## src/rtl/exe_alu_arbiter_if.sv

```systemverilog
// exe_alu_arbiter_if: requester, ALU and response bundle of the shared ALU arbiter.
// slave = arbiter side; master = two requesters plus the combinational ALU.
interface exe_alu_arbiter_if #(
  parameter int XLEN  = 64,
  parameter int ALU_W = 12,
  parameter int BJ_W  = 8,
  parameter int TAG_W = 4
);
  logic [1:0]         req_valid;
  logic [1:0]         req_ready;
  logic [2*XLEN-1:0]  req_op1;
  logic [2*XLEN-1:0]  req_op2;
  logic [2*ALU_W-1:0] req_alu;
  logic [1:0]         req_word;
  logic [2*TAG_W-1:0] req_tag;

  logic [XLEN-1:0]    alu_op1;
  logic [XLEN-1:0]    alu_op2;
  logic [ALU_W-1:0]   alu_info;
  logic               alu_is_word;
  logic [XLEN-1:0]    alu_result;
  logic [BJ_W-1:0]    alu_bj;

  logic [1:0]         rsp_valid;
  logic [1:0]         rsp_ready;
  logic [2*XLEN-1:0]  rsp_data;
  logic [2*BJ_W-1:0]  rsp_bj;
  logic [2*TAG_W-1:0] rsp_tag;

  modport slave (
    input  req_valid, req_op1, req_op2,
    input  req_alu, req_word, req_tag,
    output req_ready,
    output alu_op1, alu_op2,
    output alu_info, alu_is_word,
    input  alu_result, alu_bj,
    output rsp_valid, rsp_data,
    output rsp_bj, rsp_tag,
    input  rsp_ready
  );

  modport master (
    output req_valid, req_op1, req_op2,
    output req_alu, req_word, req_tag,
    input  req_ready,
    input  alu_op1, alu_op2,
    input  alu_info, alu_is_word,
    output alu_result, alu_bj,
    input  rsp_valid, rsp_data,
    input  rsp_bj, rsp_tag,
    output rsp_ready
  );
endinterface

```

## src/rtl/exe_alu_arbiter.sv

```systemverilog
// exe_alu_arbiter: round-robin share of the combinational EX ALU between
// port 0 (pipeline) and port 1 (aux unit), with issue reg and per-port rsp buffers.
// Ports: clk, rst (sync, active-low), flush (sync kill), bus (slave modport).
module exe_alu_arbiter #(
  parameter int XLEN  = 64,
  parameter int ALU_W = 12,
  parameter int BJ_W  = 8,
  parameter int TAG_W = 4
) (
  input logic              clk,
  input logic              rst,
  input logic              flush,
  exe_alu_arbiter_if.slave bus
);

  logic [1:0][XLEN-1:0]  req_op1_v;
  logic [1:0][XLEN-1:0]  req_op2_v;
  logic [1:0][ALU_W-1:0] req_alu_v;
  logic [1:0][TAG_W-1:0] req_tag_v;

  assign req_op1_v = bus.req_op1;
  assign req_op2_v = bus.req_op2;
  assign req_alu_v = bus.req_alu;
  assign req_tag_v = bus.req_tag;

  logic [1:0]       busy_q, busy_d;
  logic             rr_q, rr_d;

  logic             iss_valid_q, iss_valid_d;
  logic [XLEN-1:0]  iss_op1_q, iss_op1_d;
  logic [XLEN-1:0]  iss_op2_q, iss_op2_d;
  logic [ALU_W-1:0] iss_alu_q, iss_alu_d;
  logic             iss_word_q, iss_word_d;
  logic [TAG_W-1:0] iss_tag_q, iss_tag_d;
  logic             iss_src_q, iss_src_d;

  logic [1:0]             rsp_valid_q, rsp_valid_d;
  logic [1:0][XLEN-1:0]   rsp_data_q, rsp_data_d;
  logic [1:0][BJ_W-1:0]   rsp_bj_q, rsp_bj_d;
  logic [1:0][TAG_W-1:0]  rsp_tag_q, rsp_tag_d;

  logic [1:0] eligible;
  logic [1:0] grant;
  logic       gnt_port;
  logic [1:0] pop;

  // rst gating keeps req_ready low while reset is held
  assign eligible = bus.req_valid & ~busy_q
                  & {2{~flush & rst}};

  always_comb begin
    grant = 2'b00;
    unique case (eligible)
      2'b11:   grant = rr_q ? 2'b10 : 2'b01;
      2'b01:   grant = 2'b01;
      2'b10:   grant = 2'b10;
      default: grant = 2'b00;
    endcase
  end

  assign gnt_port      = grant[1];
  assign bus.req_ready = grant;
  assign pop           = rsp_valid_q & bus.rsp_ready;

  // idle issue slot presents a null op so the ALU outputs 0
  assign bus.alu_op1     = iss_valid_q ? iss_op1_q  : '0;
  assign bus.alu_op2     = iss_valid_q ? iss_op2_q  : '0;
  assign bus.alu_info    = iss_valid_q ? iss_alu_q  : '0;
  assign bus.alu_is_word = iss_valid_q ? iss_word_q : 1'b0;

  assign bus.rsp_valid = rsp_valid_q;
  assign bus.rsp_data  = rsp_data_q;
  assign bus.rsp_bj    = rsp_bj_q;
  assign bus.rsp_tag   = rsp_tag_q;

  always_comb begin
    busy_d      = busy_q;
    rr_d        = rr_q;
    iss_valid_d = 1'b0;
    iss_op1_d   = iss_op1_q;
    iss_op2_d   = iss_op2_q;
    iss_alu_d   = iss_alu_q;
    iss_word_d  = iss_word_q;
    iss_tag_d   = iss_tag_q;
    iss_src_d   = iss_src_q;
    rsp_valid_d = rsp_valid_q;
    rsp_data_d  = rsp_data_q;
    rsp_bj_d    = rsp_bj_q;
    rsp_tag_d   = rsp_tag_q;

    if (flush) begin
      // in-flight op is dropped; rr survives
      busy_d      = 2'b00;
      rsp_valid_d = 2'b00;
    end else begin
      rsp_valid_d = rsp_valid_q & ~pop;
      busy_d      = busy_q & ~pop;

      // busy guarantees the target buffer is empty,
      // so a landing result never meets a pop
      if (iss_valid_q) begin
        rsp_valid_d[iss_src_q] = 1'b1;
        rsp_data_d[iss_src_q]  = bus.alu_result;
        rsp_bj_d[iss_src_q]    = bus.alu_bj;
        rsp_tag_d[iss_src_q]   = iss_tag_q;
      end

      if (|grant) begin
        iss_valid_d = 1'b1;
        iss_op1_d   = req_op1_v[gnt_port];
        iss_op2_d   = req_op2_v[gnt_port];
        iss_alu_d   = req_alu_v[gnt_port];
        iss_word_d  = bus.req_word[gnt_port];
        iss_tag_d   = req_tag_v[gnt_port];
        iss_src_d   = gnt_port;
        busy_d      = busy_d | grant;
        rr_d        = ~gnt_port;
      end
    end
  end

  always_ff @(posedge clk) begin
    if (!rst) begin
      busy_q      <= '0;
      rr_q        <= 1'b0;
      iss_valid_q <= 1'b0;
      iss_op1_q   <= '0;
      iss_op2_q   <= '0;
      iss_alu_q   <= '0;
      iss_word_q  <= 1'b0;
      iss_tag_q   <= '0;
      iss_src_q   <= 1'b0;
      rsp_valid_q <= '0;
      rsp_data_q  <= '0;
      rsp_bj_q    <= '0;
      rsp_tag_q   <= '0;
    end else begin
      busy_q      <= busy_d;
      rr_q        <= rr_d;
      iss_valid_q <= iss_valid_d;
      iss_op1_q   <= iss_op1_d;
      iss_op2_q   <= iss_op2_d;
      iss_alu_q   <= iss_alu_d;
      iss_word_q  <= iss_word_d;
      iss_tag_q   <= iss_tag_d;
      iss_src_q   <= iss_src_d;
      rsp_valid_q <= rsp_valid_d;
      rsp_data_q  <= rsp_data_d;
      rsp_bj_q    <= rsp_bj_d;
      rsp_tag_q   <= rsp_tag_d;
    end
  end

endmodule

```

## src/flat_wrapper.sv

```systemverilog
// flat-port wrapper written by rule: the top's interface ports become plain ports
module exe_alu_arbiter_flat 
#(
  parameter int XLEN  = 64,
  parameter int ALU_W = 12,
  parameter int BJ_W  = 8,
  parameter int TAG_W = 4
)
  (clk, rst, flush, bus_req_valid, bus_req_op1, bus_req_op2, bus_req_alu, bus_req_word, bus_req_tag, bus_req_ready, bus_alu_op1, bus_alu_op2, bus_alu_info, bus_alu_is_word, bus_alu_result, bus_alu_bj, bus_rsp_valid, bus_rsp_data, bus_rsp_bj, bus_rsp_tag, bus_rsp_ready);
  exe_alu_arbiter_if #(.XLEN(XLEN), .ALU_W(ALU_W), .BJ_W(BJ_W), .TAG_W(TAG_W)) bus_i ();
  input logic clk;
  input logic rst;
  input logic flush;
  input wire logic [$bits(bus_i.req_valid)-1:0] bus_req_valid;
  input wire logic [$bits(bus_i.req_op1)-1:0] bus_req_op1;
  input wire logic [$bits(bus_i.req_op2)-1:0] bus_req_op2;
  input wire logic [$bits(bus_i.req_alu)-1:0] bus_req_alu;
  input wire logic [$bits(bus_i.req_word)-1:0] bus_req_word;
  input wire logic [$bits(bus_i.req_tag)-1:0] bus_req_tag;
  output wire logic [$bits(bus_i.req_ready)-1:0] bus_req_ready;
  output wire logic [$bits(bus_i.alu_op1)-1:0] bus_alu_op1;
  output wire logic [$bits(bus_i.alu_op2)-1:0] bus_alu_op2;
  output wire logic [$bits(bus_i.alu_info)-1:0] bus_alu_info;
  output wire logic [$bits(bus_i.alu_is_word)-1:0] bus_alu_is_word;
  input wire logic [$bits(bus_i.alu_result)-1:0] bus_alu_result;
  input wire logic [$bits(bus_i.alu_bj)-1:0] bus_alu_bj;
  output wire logic [$bits(bus_i.rsp_valid)-1:0] bus_rsp_valid;
  output wire logic [$bits(bus_i.rsp_data)-1:0] bus_rsp_data;
  output wire logic [$bits(bus_i.rsp_bj)-1:0] bus_rsp_bj;
  output wire logic [$bits(bus_i.rsp_tag)-1:0] bus_rsp_tag;
  input wire logic [$bits(bus_i.rsp_ready)-1:0] bus_rsp_ready;
  assign bus_i.req_valid = bus_req_valid;
  assign bus_i.req_op1 = bus_req_op1;
  assign bus_i.req_op2 = bus_req_op2;
  assign bus_i.req_alu = bus_req_alu;
  assign bus_i.req_word = bus_req_word;
  assign bus_i.req_tag = bus_req_tag;
  assign bus_req_ready = bus_i.req_ready;
  assign bus_alu_op1 = bus_i.alu_op1;
  assign bus_alu_op2 = bus_i.alu_op2;
  assign bus_alu_info = bus_i.alu_info;
  assign bus_alu_is_word = bus_i.alu_is_word;
  assign bus_i.alu_result = bus_alu_result;
  assign bus_i.alu_bj = bus_alu_bj;
  assign bus_rsp_valid = bus_i.rsp_valid;
  assign bus_rsp_data = bus_i.rsp_data;
  assign bus_rsp_bj = bus_i.rsp_bj;
  assign bus_rsp_tag = bus_i.rsp_tag;
  assign bus_i.rsp_ready = bus_rsp_ready;
  exe_alu_arbiter #(.XLEN(XLEN), .ALU_W(ALU_W), .BJ_W(BJ_W), .TAG_W(TAG_W)) u_core (.clk(clk), .rst(rst), .flush(flush), .bus(bus_i));
endmodule
```

## config.mk

```make
export PLATFORM = asap7
export DESIGN_NAME = exe_alu_arbiter_flat
export DESIGN_NICKNAME = d
export VERILOG_FILES = /design/src/rtl/exe_alu_arbiter_if.sv /design/src/rtl/exe_alu_arbiter.sv /design/src/flat_wrapper.sv
export SDC_FILE = /design/constraint.sdc
export NUM_CORES = 1
export LEC_CHECK = 0
export ABC_CLOCK_PERIOD_IN_PS = 250
export BUFFER_PORTS_ARGS = -buffer_cell BUFx2_ASAP7_75t_R
export CORE_AREA = 2 2 21.9 24.1
export CORNER = TC
export DETAILED_ROUTE_END_ITERATION = 12
export DIE_AREA = 0 0 23.9 26.1
export PLACE_DENSITY = 0.77
export SLEW_MARGIN = 0
export SYNTH_ARGS = -nofsm -noshare
export SYNTH_HDL_FRONTEND = slang
export SYNTH_SLANG_ARGS = --single-unit
```

## constraint.sdc

```tcl
# times in ps, capacitances in fF
create_clock -name clk -period 250 [get_ports clk]
set_clock_uncertainty 15 [all_clocks]
set_input_delay 12.5 -clock clk [delete_from_list [all_inputs] [get_ports clk]]
set_output_delay 12.5 -clock clk [all_outputs]
set_load 3 [all_outputs]
```

After elaboration in Yosys (flattened, before gate mapping)
Cells that the tools add are included.
W data, S select, Z words.
Cells by class
  equality and inequality tests: 3
  bitwise operators: 13
  muxes and demuxes: 30
  reductions and logical operators: 5
  $lt $le $gt $ge: 3
Operators by type and width (number)
  $mux W64: 7
  $bwmux W128: 1
  $demux W64 S1: 1
  $mux W12: 3
  $bwmux W16: 1
  $mux W4: 3
  $and A2 B2 Y2: 5
  $bwmux W8: 1
  $demux W8 S1: 1
  $mux W8: 1
  $mux W2: 3
  $pmux W2 S3: 1
  $mux W1: 5
  $demux W4 S1: 1
  $eq A2 B2 Y1 const B: 2
  $lt A1 B2 Y1 const B: 2
  $not A2 Y2: 2
  $or A2 B2 Y2: 2
  $reduce_and A2 Y1: 2
  $reduce_or A2 Y1: 2
  $not A1 Y1: 3
  $eq A2 B1 Y1 const B: 1
  $and A1 B1 Y1: 1
  $demux W1 S1: 1
  other kinds (2): 2
Word-level totals
  bits of input ports: 369
  register bits: 304
  output and inout port bits: 297

Logic depth before layout (Yosys ltp)
Gate-level depths: netlist of the first run.
  depth in word-level cells: 7
  gate-level depth with buffers: 7

Worst setup path before layout of the first run
OpenSTA, ideal clock, no wires.
  path type: flip-flop to flip-flop
  start: register u_core.busy_q[0]
  end: register u_core.iss_alu_q[0]
  arrival time: 229.8 ps
  data required time: 214.7 ps
  slack: -15.1 ps
  library setup time: 20.3 ps
  clock period less this slack: 265.1 ps
  buffers on the path: 2
  cell stages (with the launch flop): 7
  cells stage by stage: DFFHQNx1 AND3x1 OR4x2 INVx4 BUFx6f BUFx6f AO221x2
On the way
  word-level cells in the longest chain between the ends: 7
  elaborated cells between the ends (all ways): 11
  classes of those cells: eq/ne (3); mux (3); bitwise (3); reduce/logical (2)
RTL lines
  from (decl): line exe_alu_arbiter.sv:26  | logic [1:0] busy_q, busy_d;
  from (signal assigned): line exe_alu_arbiter.sv:138  | busy_q <= busy_d;
  $not A2 Y2 (*): line exe_alu_arbiter.sv:48  | assign eligible = bus.req_valid & ~busy_q
  $and A2 B2 Y2 (*): line exe_alu_arbiter.sv:48
  $and A2 B2 Y2 (*): line exe_alu_arbiter.sv:49  | & {2{~flush & rst}};
  $eq A2 B2 Y1 or $eq A2 B1 Y1 (tied branches): line exe_alu_arbiter.sv:53  | unique case (eligible)
  $pmux W2 S3 (*): line exe_alu_arbiter.sv:53
  $mux W12 (implied by the code) or $reduce_or A2 Y1 (tied branches): line exe_alu_arbiter.sv:112, exe_alu_arbiter.sv:108
  $mux W12 (implied by the code) or $reduce_and A2 Y1 (tied branches)
  to (signal assigned): line exe_alu_arbiter.sv:143  | iss_alu_q <= iss_alu_d;
  to (decl): line exe_alu_arbiter.sv:32  | logic [ALU_W-1:0] iss_alu_q, iss_alu_d;
Mark *: on every way between the ends. The rest lies on a longest branch, timed or not. The select of a mux whose other input is x is not followed.
A chain may end at the register's enable or synchronous reset.

Final worst setup path of the first run
  start: register u_core.iss_valid_q
  end: output port bus_alu_op2[4]
On the way
  word-level cells in the longest chain between the ends: 1
RTL lines
  from (decl): line exe_alu_arbiter.sv:29  | logic iss_valid_q, iss_valid_d;
  from (signal assigned): line exe_alu_arbiter.sv:140  | iss_valid_q <= iss_valid_d;
  $mux W64: line exe_alu_arbiter.sv:67  | assign bus.alu_op2 = iss_valid_q ? iss_op2_q : '0;
  to (decl): line flat_wrapper.sv:22  | output wire logic [$bits(bus_i.alu_op2)-1:0] bus_alu_op2;
No other way between the ends.

==> results.py, run 1 <==
metrics = {
    "clocking": {
        "ctsRootBufferMaster": "BUFx8",
        "cts_buffers": 17,
        "cts.reportedPaths.clkPinSlew_ps": 21,
        "insertion_delay_ps": 91,
        "cts_sinks": 304,
        "h-tree-depth": 1,
        "cts_buffer_depth": 3,
        "cts_tree": "done",
    },
    "placement": {
        "gp_congestion": 0.6637,
        "place_ws_ps": -26.44,
        "dpl.hpwl_um": 5300,
        "port_buffers": 665,
        "dp_cells": 2125,
    },
    "yosys": {
        "synth_top_area_share_pct": 46.92,
        "ys_seq_area_share_pct": 46.92,
        "synth.top_cells.by_area": "DFFHQNx1 (47%), NOR2x1 (13%), AO221x2 (12%)",
        "synth_top_flop_cell": "DFFHQNx1",
        "yosysTopAreaCell": "DFFHQNx1",
        "synth-async-reset-ratio_pct": 0,
        "synth_cell_types": 27,
        "synth_fp_nets": 1712,
        "syn_inst": 1343,
        "ys_ff_latch": 304,
        "synth_area_um2": 188.9,
        "yosys_warnings": 1,
        "postSynthAreaPerCell_um2": 0.1407,
    },
    "timing": {
        "hold_viol_final": 145,
        "max_freq_ghz": 3.207,
        "rsz0062_at_grt": "true",
        "whs_ps": -32.33,
        "maxSlewViolCount": 0,
        "fin_crit_sh_pct": 124.7,
        "fin_crit_ps": 311.8,
        "relSlewSlack_pct": 18.98,
        "worstMarginPinSlew_ps": 259.3,
        "fin_ws_ps": -61.83,
        "setup_viol": 441,
    },
    "finish": {
        "nets": 3327,
        "fin_cells": 3130,
        "syn_to_final_growth_pct": 72.02,
        "drive_gt1_share_pct": 70.18,
        "antenna_cells": 0,
        "fillers": 1327,
    },
    "power": {
        "power_frac_seq_pct": 46.9,
        "comb_power_share_pct": 22.0,
        "switching_share_pct": 26.44,
        "p_int_mw": 2.551,
        "p_clk_share_pct": 31.1,
        "power.density_nw_per_um2": 10670,
        "ir_drop_uv": 8429,
        "p_sw_mw": 0.9171,
        "p_leak_nw": 324.7,
        "total_power_mw": 3.468,
    },
    "floorplanning": {
        "initial_core_util_pct": 43.59,
        "num_io_pins": 666,
        "core-area_um2": 433.4,
        "die_area_um2": 623.8,
        "die_h_um": 26.10,
        "die_x_um": 23.90,
        "rows": 81,
    },
    "critical_path": {
        "crit_fanout": 13,
        "end_kind": "primary output",
        "path_delay_family": "buffers and inverters",
        "cp.depth": 4,
        "critPathMaxStageDelay_ps": 81,
        "path_class": "reg -> out",
        "cp_slowest_cell": "DFFHQNx3",
        "arrival_ps": 284,
        "rrSetupSlack_ps": -53,
        "cp.required_ps": 223,
        "cp_num_buf_inv": 3,
        "cp-start-kind": "flop",
        "r2r_cells": 7,
        "path_cells": "BUFx6f > BUFx16f > NOR2x1 > BUFx2",
    },
    "detailed_routing": {
        "post_drt_wl_per_cell_um": 3.025,
        "detail-route-antenna-nets": 0,
        "first_iter_violations": 797,
        "num_vias": 22480,
        "first_pass_iters": 5,
        "routed_wl_um": 9469,
        "drc": 0,
        "vias_per_cell": 7.182,
    },
    "global_routing": {
        "grt_pass1_vias": 17330,
        "grt_use_total_pct": 13.66,
        "grt_max_degree": 153,
        "grt_pass1_wl_um": 10600,
        "overflow": 0,
    },
    "outcome": {
        "outcome": "complete, but fails checks",
        "violations": "negative hold slack, negative setup slack",
    },
    "hold_path": {
        "hold_depth": 4,
        "hold_path.class": "in -> reg",
    },
    "run": {
        "maxCapViolations": 0,
    },
}
synth_stat cells (2+ instances only):
| library cell | n |
|---|---|
| AND2x2 | 2 |
| AND3x1 | 2 |
| AO21x1 | 3 |
| AO221x2 | 144 |
| AOI21x1 | 2 |
| BUFx12f | 2 |
| BUFx2 | 55 |
| BUFx3 | 33 |
| BUFx4f | 2 |
| BUFx6f | 23 |
| DFFHQNx1 | 304 |
| INVx1 | 162 |
| NAND2x1 | 155 |
| NOR2x1 | 285 |
| OA211x2 | 154 |
| OAI22x1 | 2 |
| OR3x1 | 3 |
power by group through the flow:
stage               Clock (mW)  Sequential, mW  Combinational (mW)
floorplan                    0            1.66               0.267
global placement             0            1.66               0.428
detailed placement           0            1.66               0.434
CTS                       1.07            1.62               0.576
global route              1.11            1.63               0.780
finish                    1.08            1.63               0.763
worst reg2reg max path, delay by kind of cell (launching register included):
kind                   cells  stage delay [ps]
buffers and inverters      4              100
flip-flops                 1               65
AND/OR/NAND/NOR            2               61
AO/OA/AOI/OAI              1               44
repair_timing:
action	in CTS	in global routing
pin swaps	5	13
hold buffers	435	522
setup buffers	9	1
gates cloned	6	3
setup endpoints to repair	289	440
endpoints found under the hold margin	296	245
resized for setup	153	55
area by class of cell:
class	count	area, um2	area share, %
Timing Repair Buffer	1711	133.3	41.01
Sequential cell	304	88.68	27.28
Tap cell	162	4.724	1.454
Inverter	164	7.246	2.230
Clock buffer	28	6.794	2.091
Multi-Input combinational cell	760	84.14	25.89
Clock inverter	1	0.1458	0.04486
registers in the layout, indices dropped and copies added, names as in the netlist, 2 cells and up:
register / flops
u_core.bus.rsp_bj: 16
u_core.bus.rsp_data: 128
u_core.bus.rsp_tag: 8
u_core.bus.rsp_valid: 2
u_core.busy_q: 2
u_core.iss_alu_q: 12
u_core.iss_op1_q: 64
u_core.iss_op2_q: 64
u_core.iss_tag_q: 4
cell usage in the layout, fill, tap and decap left out, types with 36 or more instances in the layout:
cell      count
NOR2x2       36
BUFx3       123
OA211x2     154
AO221x2     144
NOR2x1      249
BUFx2      1521
NAND2x1     155
INVx1       161
BUFx6f       52
DFFHQNx1    303
logic make-up after synthesis:
| kind of cell | after synthesis | share of synthesized area (%) |
|---|---|---|
| AOI/OAI and AO/OA | 308 | 22.38 |
| and+or+nand+nor | 452 | 21.04 |
| DFF | 304 | 46.92 |
| buffers and inverters | 279 | 9.654 |
metrics by stage:
step	hold slack [ps]	utilization, %	setup TNS (ps)	area, um2
finish	-32.33	74.99	-17773	325.0
global route	-35.20	74.99	-20946	325.0
CTS	-66.61	65.62	-14604	284.4
detailed placement	29.78	55.23	-2806	239.4
global placement	29.49	55.23	-2756	239.4
floorplan	5.311	-	-1489	189.3
metal layers:
metal	share of wire, %	wire, um	GRT usage, %	vias up
M1	-	-	-	7755
M7	0	0	0	-
M6	0	0	0	0
M4	21	1982	10.66	553
M5	7.5	709	7.075	6
M2	26	2473	25.81	11130
M3	45	4303	24.53	3034
path summary, 6_finish.rpt:
check,startpoint,endpoint
min,bus_req_op2[25],u_core.iss_op2_q[25]$_SDFFE_PN0P_
min reg2reg,u_core.iss_tag_q[0]$_SDFFE_PN0P_,u_core.iss_tag_q[0]$_SDFFE_PN0P_
max,u_core.iss_valid_q$_SDFF_PP0_,bus_alu_op2[4]
max reg2reg,u_core.busy_q[1]$_SDFF_PP0_,u_core.iss_op2_q[2]$_SDFFE_PN0P_
Power figures use the tool's default switching activity.
==> inputs of run 2 (changes only) <==
- SKIP_CTS_REPAIR_TIMING: not set -> 1
- SLEW_MARGIN: 0 -> not set
==> results.py, run 2 (synthesis results as in run 1) <==
metrics = {
    "critical_path": {
        "cp.required_ps": 223,
        "arrival_ps": 290,
        "path_delay_family": "buffers and inverters",
        "r2r_cells": 8,
        "cp-start-kind": "flop",
        "path_class": "reg -> out",
        "timing.rr.start": "u_core.busy_q[1]$_SDFF_PP0_",
        "r2r-end": "u_core.iss_op2_q[17]$_SDFFE_PN0P_",
        "path_cells": "BUFx12f > BUFx16f > NOR2x2 > BUFx3",
        "cp.depth": 4,
        "rrSetupSlack_ps": -41,
        "cp_slowest_cell": "DFFHQNx3",
        "end_kind": "primary output",
        "critPathMaxStageDelay_ps": 76,
        "crit_fanout": 21,
        "cp_num_buf_inv": 3,
    },
    "run": {
        "maxCapViolations": 0,
    },
    "finish": {
        "layout_common_cells": "BUFx2 (1011), DFFHQNx1 (303), NOR2x1 (231)",
        "largest_register_ffs": 128,
        "antenna_cells": 0,
        "nets": 2812,
        "final_common_cell": "BUFx2",
        "drive_gt1_share_pct": 64.61,
        "fin_cells": 2615,
        "syn_to_final_growth_pct": 52.74,
    },
    "floorplanning": {
        "die_x_um": 23.90,
        "die_h_um": 26.10,
        "num_io_pins": 666,
        "die_area_um2": 623.8,
        "core-area_um2": 433.4,
        "initial_core_util_pct": 43.59,
        "rows": 81,
    },
    "clocking": {
        "cts_buffer_depth": 3,
        "insertion_delay_ps": 89,
        "ctsRootBufferMaster": "BUFx8",
        "cts.reportedPaths.clkPinSlew_ps": 19,
        "cts_buffers": 17,
        "cts_tree": "done",
        "cts_sinks": 304,
        "h-tree-depth": 1,
    },
    "detailed_routing": {
        "drc": 0,
        "detail-route-antenna-nets": 0,
        "post_drt_wl_per_cell_um": 2.917,
        "routed_wl_um": 7627,
        "num_vias": 18400,
        "vias_per_cell": 7.036,
        "first_iter_violations": 775,
        "first_pass_iters": 5,
    },
    "global_routing": {
        "grt_pass1_wl_um": 9135,
        "overflow": 0,
        "grt_pass1_vias": 14490,
        "grt_use_total_pct": 11.85,
        "grt_max_degree": 153,
    },
    "timing": {
        "worstMarginPinSlew_ps": 275.9,
        "maxSlewViolCount": 0,
        "max_freq_ghz": 3.153,
        "relSlewSlack_pct": 13.77,
        "fin_crit_ps": 317.2,
        "setup_viol": 438,
        "fin_ws_ps": -67.17,
        "whs_ps": -63.51,
        "rsz0062_at_grt": "true",
        "hold_viol_final": 240,
        "fin_crit_sh_pct": 126.9,
    },
    "placement": {
        "port_buffers": 665,
        "dpl.hpwl_um": 5300,
        "place_ws_ps": -26.44,
        "gp_congestion": 0.6637,
        "dp_cells": 2125,
    },
    "hold_path": {
        "min_delay_worst_endpoint": "u_core.iss_op2_q[39]$_SDFFE_PN0P_",
        "hold_path.class": "in -> reg",
        "hold_depth": 2,
        "hp-start": "bus_req_op2[103]",
    },
    "power": {
        "total_power_mw": 3.294,
        "power.density_nw_per_um2": 11410,
        "ir_drop_uv": 7652,
        "p_leak_nw": 291.4,
    },
    "outcome": {
        "outcome": "complete, but fails checks",
        "violations": "negative hold slack, negative setup slack",
    },
}
## run 2: through the flow
stage	util (%)	area [um2]	hold WS, ps	TNS (ps)
detailed placement	55.23	239.4	29.78	-2806
floorplan	-	189.3	5.311	-1489
global route	66.58	288.6	-68.78	-19173
CTS	56.83	246.3	-68.75	-14485
global placement	55.23	239.4	29.49	-2756
finish	66.58	288.6	-63.51	-15538
## run 2: routing by layer
layer / global-route usage (%) / wire [um] / vias up
M1: - / - / 6725
M2: 22.83 / 2212 / 9226
M3: 18.82 / 3190 / 2016
M4: 10.79 / 1564 / 417
M5: 7.120 / 643 / 12
M6: 0.09770 / 6 / 4
M7: 0.3066 / 11 / -
## run 2: where the power goes
part / switching, mW / leakage (nW) / internal [mW] / total, mW
logic: 0.262 / 213 / 0.334 / 0.597
clock network: 0.507 / 10.5 / 0.564 / 1.07
registers: 0.0751 / 67.6 / 1.55 / 1.63
total: 0.845 / 291 / 2.45 / 3.29
## run 2: worst max path at each step
stage                                                    to                           from  slack, ps
after global routing                        bus_alu_op2[23]  u_core.iss_valid_q$_SDFF_PP0_        -73
final                                       bus_alu_op2[23]  u_core.iss_valid_q$_SDFF_PP0_        -67
after global placement    u_core.iss_op2_q[43]$_SDFFE_PN0P_    u_core.busy_q[1]$_SDFF_PP0_        -26
after CTS                                  bus_req_ready[0]    u_core.busy_q[1]$_SDFF_PP0_       -110
after detailed placement  u_core.iss_op2_q[37]$_SDFFE_PN0P_    u_core.busy_q[1]$_SDFF_PP0_        -26
after floorplan            u_core.iss_alu_q[0]$_SDFFE_PN0P_    u_core.busy_q[0]$_SDFF_PP0_        -11
## run 2: final cells by class
class / count / area, um2
tap: 162 / 4.724
fill: 1718 / 144.9
sequential: 304 / 88.68
timing repair buffer: 1195 / 95.73
multi-input combinational: 760 / 85.19
timing repair inverter: 1 / 0.05832
inverter: 164 / 7.246
clock buffer: 28 / 6.794
clock inverter: 1 / 0.1458
==> inputs of run 3 (changes only) <==
- ABC_CLOCK_PERIOD_IN_PS: 250 -> 390
- CORE_AREA: 2 2 21.9 24.1 -> 2 2 20.2 22.2
- DIE_AREA: 0 0 23.9 26.1 -> 0 0 22.2 24.2
- PLACE_DENSITY: 0.77 -> 0.87
- clock period: 250 -> 390 ps (I/O delays scaled with it)
==> results.py, run 3 (synthesis results as in run 1) <==
metrics = {
    "hold_path": {
        "hold_path.class": "in -> reg",
        "hold_depth": 2,
        "hp-start": "bus_req_op2[37]",
        "min_delay_worst_endpoint": "u_core.iss_op2_q[37]$_SDFFE_PN0P_",
    },
    "finish": {
        "antenna_cells": 0,
        "drive_gt1_share_pct": 61.79,
        "regArea_um2": 88.68,
        "layout_common_cells": "BUFx2 (1102), DFFHQNx1 (303), NOR2x1 (283)",
        "fillers": 1376,
        "final_area_um2": 274.3,
        "utilization_pct": 75.67,
        "fin_cells": 2556,
        "multi_input_area_um2": 82.16,
        "largest_register_ffs": 128,
        "nets": 2758,
        "final_common_cell": "BUFx2",
        "syn_to_final_growth_pct": 45.19,
    },
    "detailed_routing": {
        "detail-route-antenna-nets": 0,
        "drc": 0,
        "num_vias": 18620,
        "vias_per_cell": 7.284,
        "first_iter_violations": 658,
        "first_pass_iters": 5,
        "post_drt_wl_per_cell_um": 2.993,
        "routed_wl_um": 7650,
    },
    "floorplanning": {
        "initial_core_util_pct": 52.12,
        "num_io_pins": 666,
        "rows": 74,
        "core-area_um2": 362.5,
        "die_area_um2": 537.2,
        "die_x_um": 22.20,
        "die_h_um": 24.20,
    },
    "global_routing": {
        "overflow": 0,
        "grt_pass1_vias": 14650,
        "grt_max_degree": 101,
        "grt_use_total_pct": 13.25,
        "grt_pass1_wl_um": 8830,
    },
    "critical_path": {
        "cp-start-kind": "flop",
        "end_kind": "primary output",
        "timing.rr.start": "u_core.busy_q[0]$_SDFF_PP0_",
        "r2r_cells": 6,
        "crit_start": "u_core.iss_valid_q$_SDFF_PP0_",
        "arrival_ps": 351,
        "rrSetupSlack_ps": 34,
        "crit_fanout": 50,
        "r2r-end": "u_core.iss_alu_q[0]$_SDFFE_PN0P_",
        "path_class": "reg -> out",
        "cp.required_ps": 356,
    },
    "placement": {
        "place_ws_ps": 84.45,
        "port_buffers": 665,
        "dp_cells": 2068,
        "gp_congestion": 0.6560,
        "dpl-instance-area_um2": 234.1,
        "dpl.hpwl_um": 4979,
    },
    "timing": {
        "fin_ws_ps": 4.248,
        "fin_crit_sh_pct": 98.91,
        "max_freq_ghz": 2.592,
        "hold_viol_final": 296,
        "tns_ps": 0,
        "whs_ps": -62.17,
        "fin_crit_ps": 385.8,
        "relSlewSlack_pct": 34.77,
        "setup_viol": 0,
        "worstMarginPinSlew_ps": 208.7,
        "rsz0062_at_grt": "false",
        "maxSlewViolCount": 0,
    },
    "clocking": {
        "cts_buffer_depth": 3,
        "cts.reportedPaths.clkPinSlew_ps": 15,
        "cts_sinks": 304,
        "insertion_delay_ps": 99,
        "cts_tree": "done",
        "ctsRootBufferMaster": "BUFx4",
        "cts_buffers": 36,
        "h-tree-depth": 2,
    },
    "power": {
        "p_leak_nw": 264.0,
        "total_power_mw": 2.109,
        "ir_drop_uv": 2511,
        "power.density_nw_per_um2": 7688,
    },
    "run": {
        "maxCapViolations": 0,
    },
    "outcome": {
        "outcome": "complete, but fails checks",
        "violations": "negative hold slack",
    },
}
## run 3: per-layer routing
metal / routed length (um) / global-route usage [%] / part of all wire (%)
M7: 0 / 0 / 0
M3: 3261 / 21.61 / 43
M6: 0 / 0 / 0
M2: 2050 / 25.02 / 27
M5: 723 / 8.255 / 9.5
M4: 1614 / 11.85 / 21
## run 3: power breakdown
group          leakage, nW  switching [mW]  internal (mW)
Combinational          186           0.165          0.201
Sequential            67.6          0.0461          0.997
Clock                 10.4           0.329          0.372
Total                  264           0.539           1.57
## run 3: critical path, cell delays in order (launching register included)
cell	delay, ps
DFFHQNx3	71
BUFx4f	57
NOR2x1	42
BUFx2	36
## run 3: final cells by class
type                    instances  share of cell area, %
multi-input cells             760                  29.95
flip-flops and latches        304                  32.33
inverters                     164                  2.642
clock buffers                  54                  2.854
well taps                     148                  1.573
repair buffers               1123                  30.57
clock inverters                 3                0.07973
## run 3: worst max path at each step
stage                                        endpoint  slack (ps)  depth (start not counted)
finish                                bus_alu_info[0]           4                          3
global route                          bus_alu_op1[59]           8                          4
CTS                                  bus_req_ready[1]         -13                          5
detailed placement  u_core.iss_op2_q[11]$_SDFFE_PN0P_          84                          5
global placement    u_core.iss_op1_q[59]$_SDFFE_PN0P_          88                          5
floorplan            u_core.iss_alu_q[0]$_SDFFE_PN0P_         125                          6
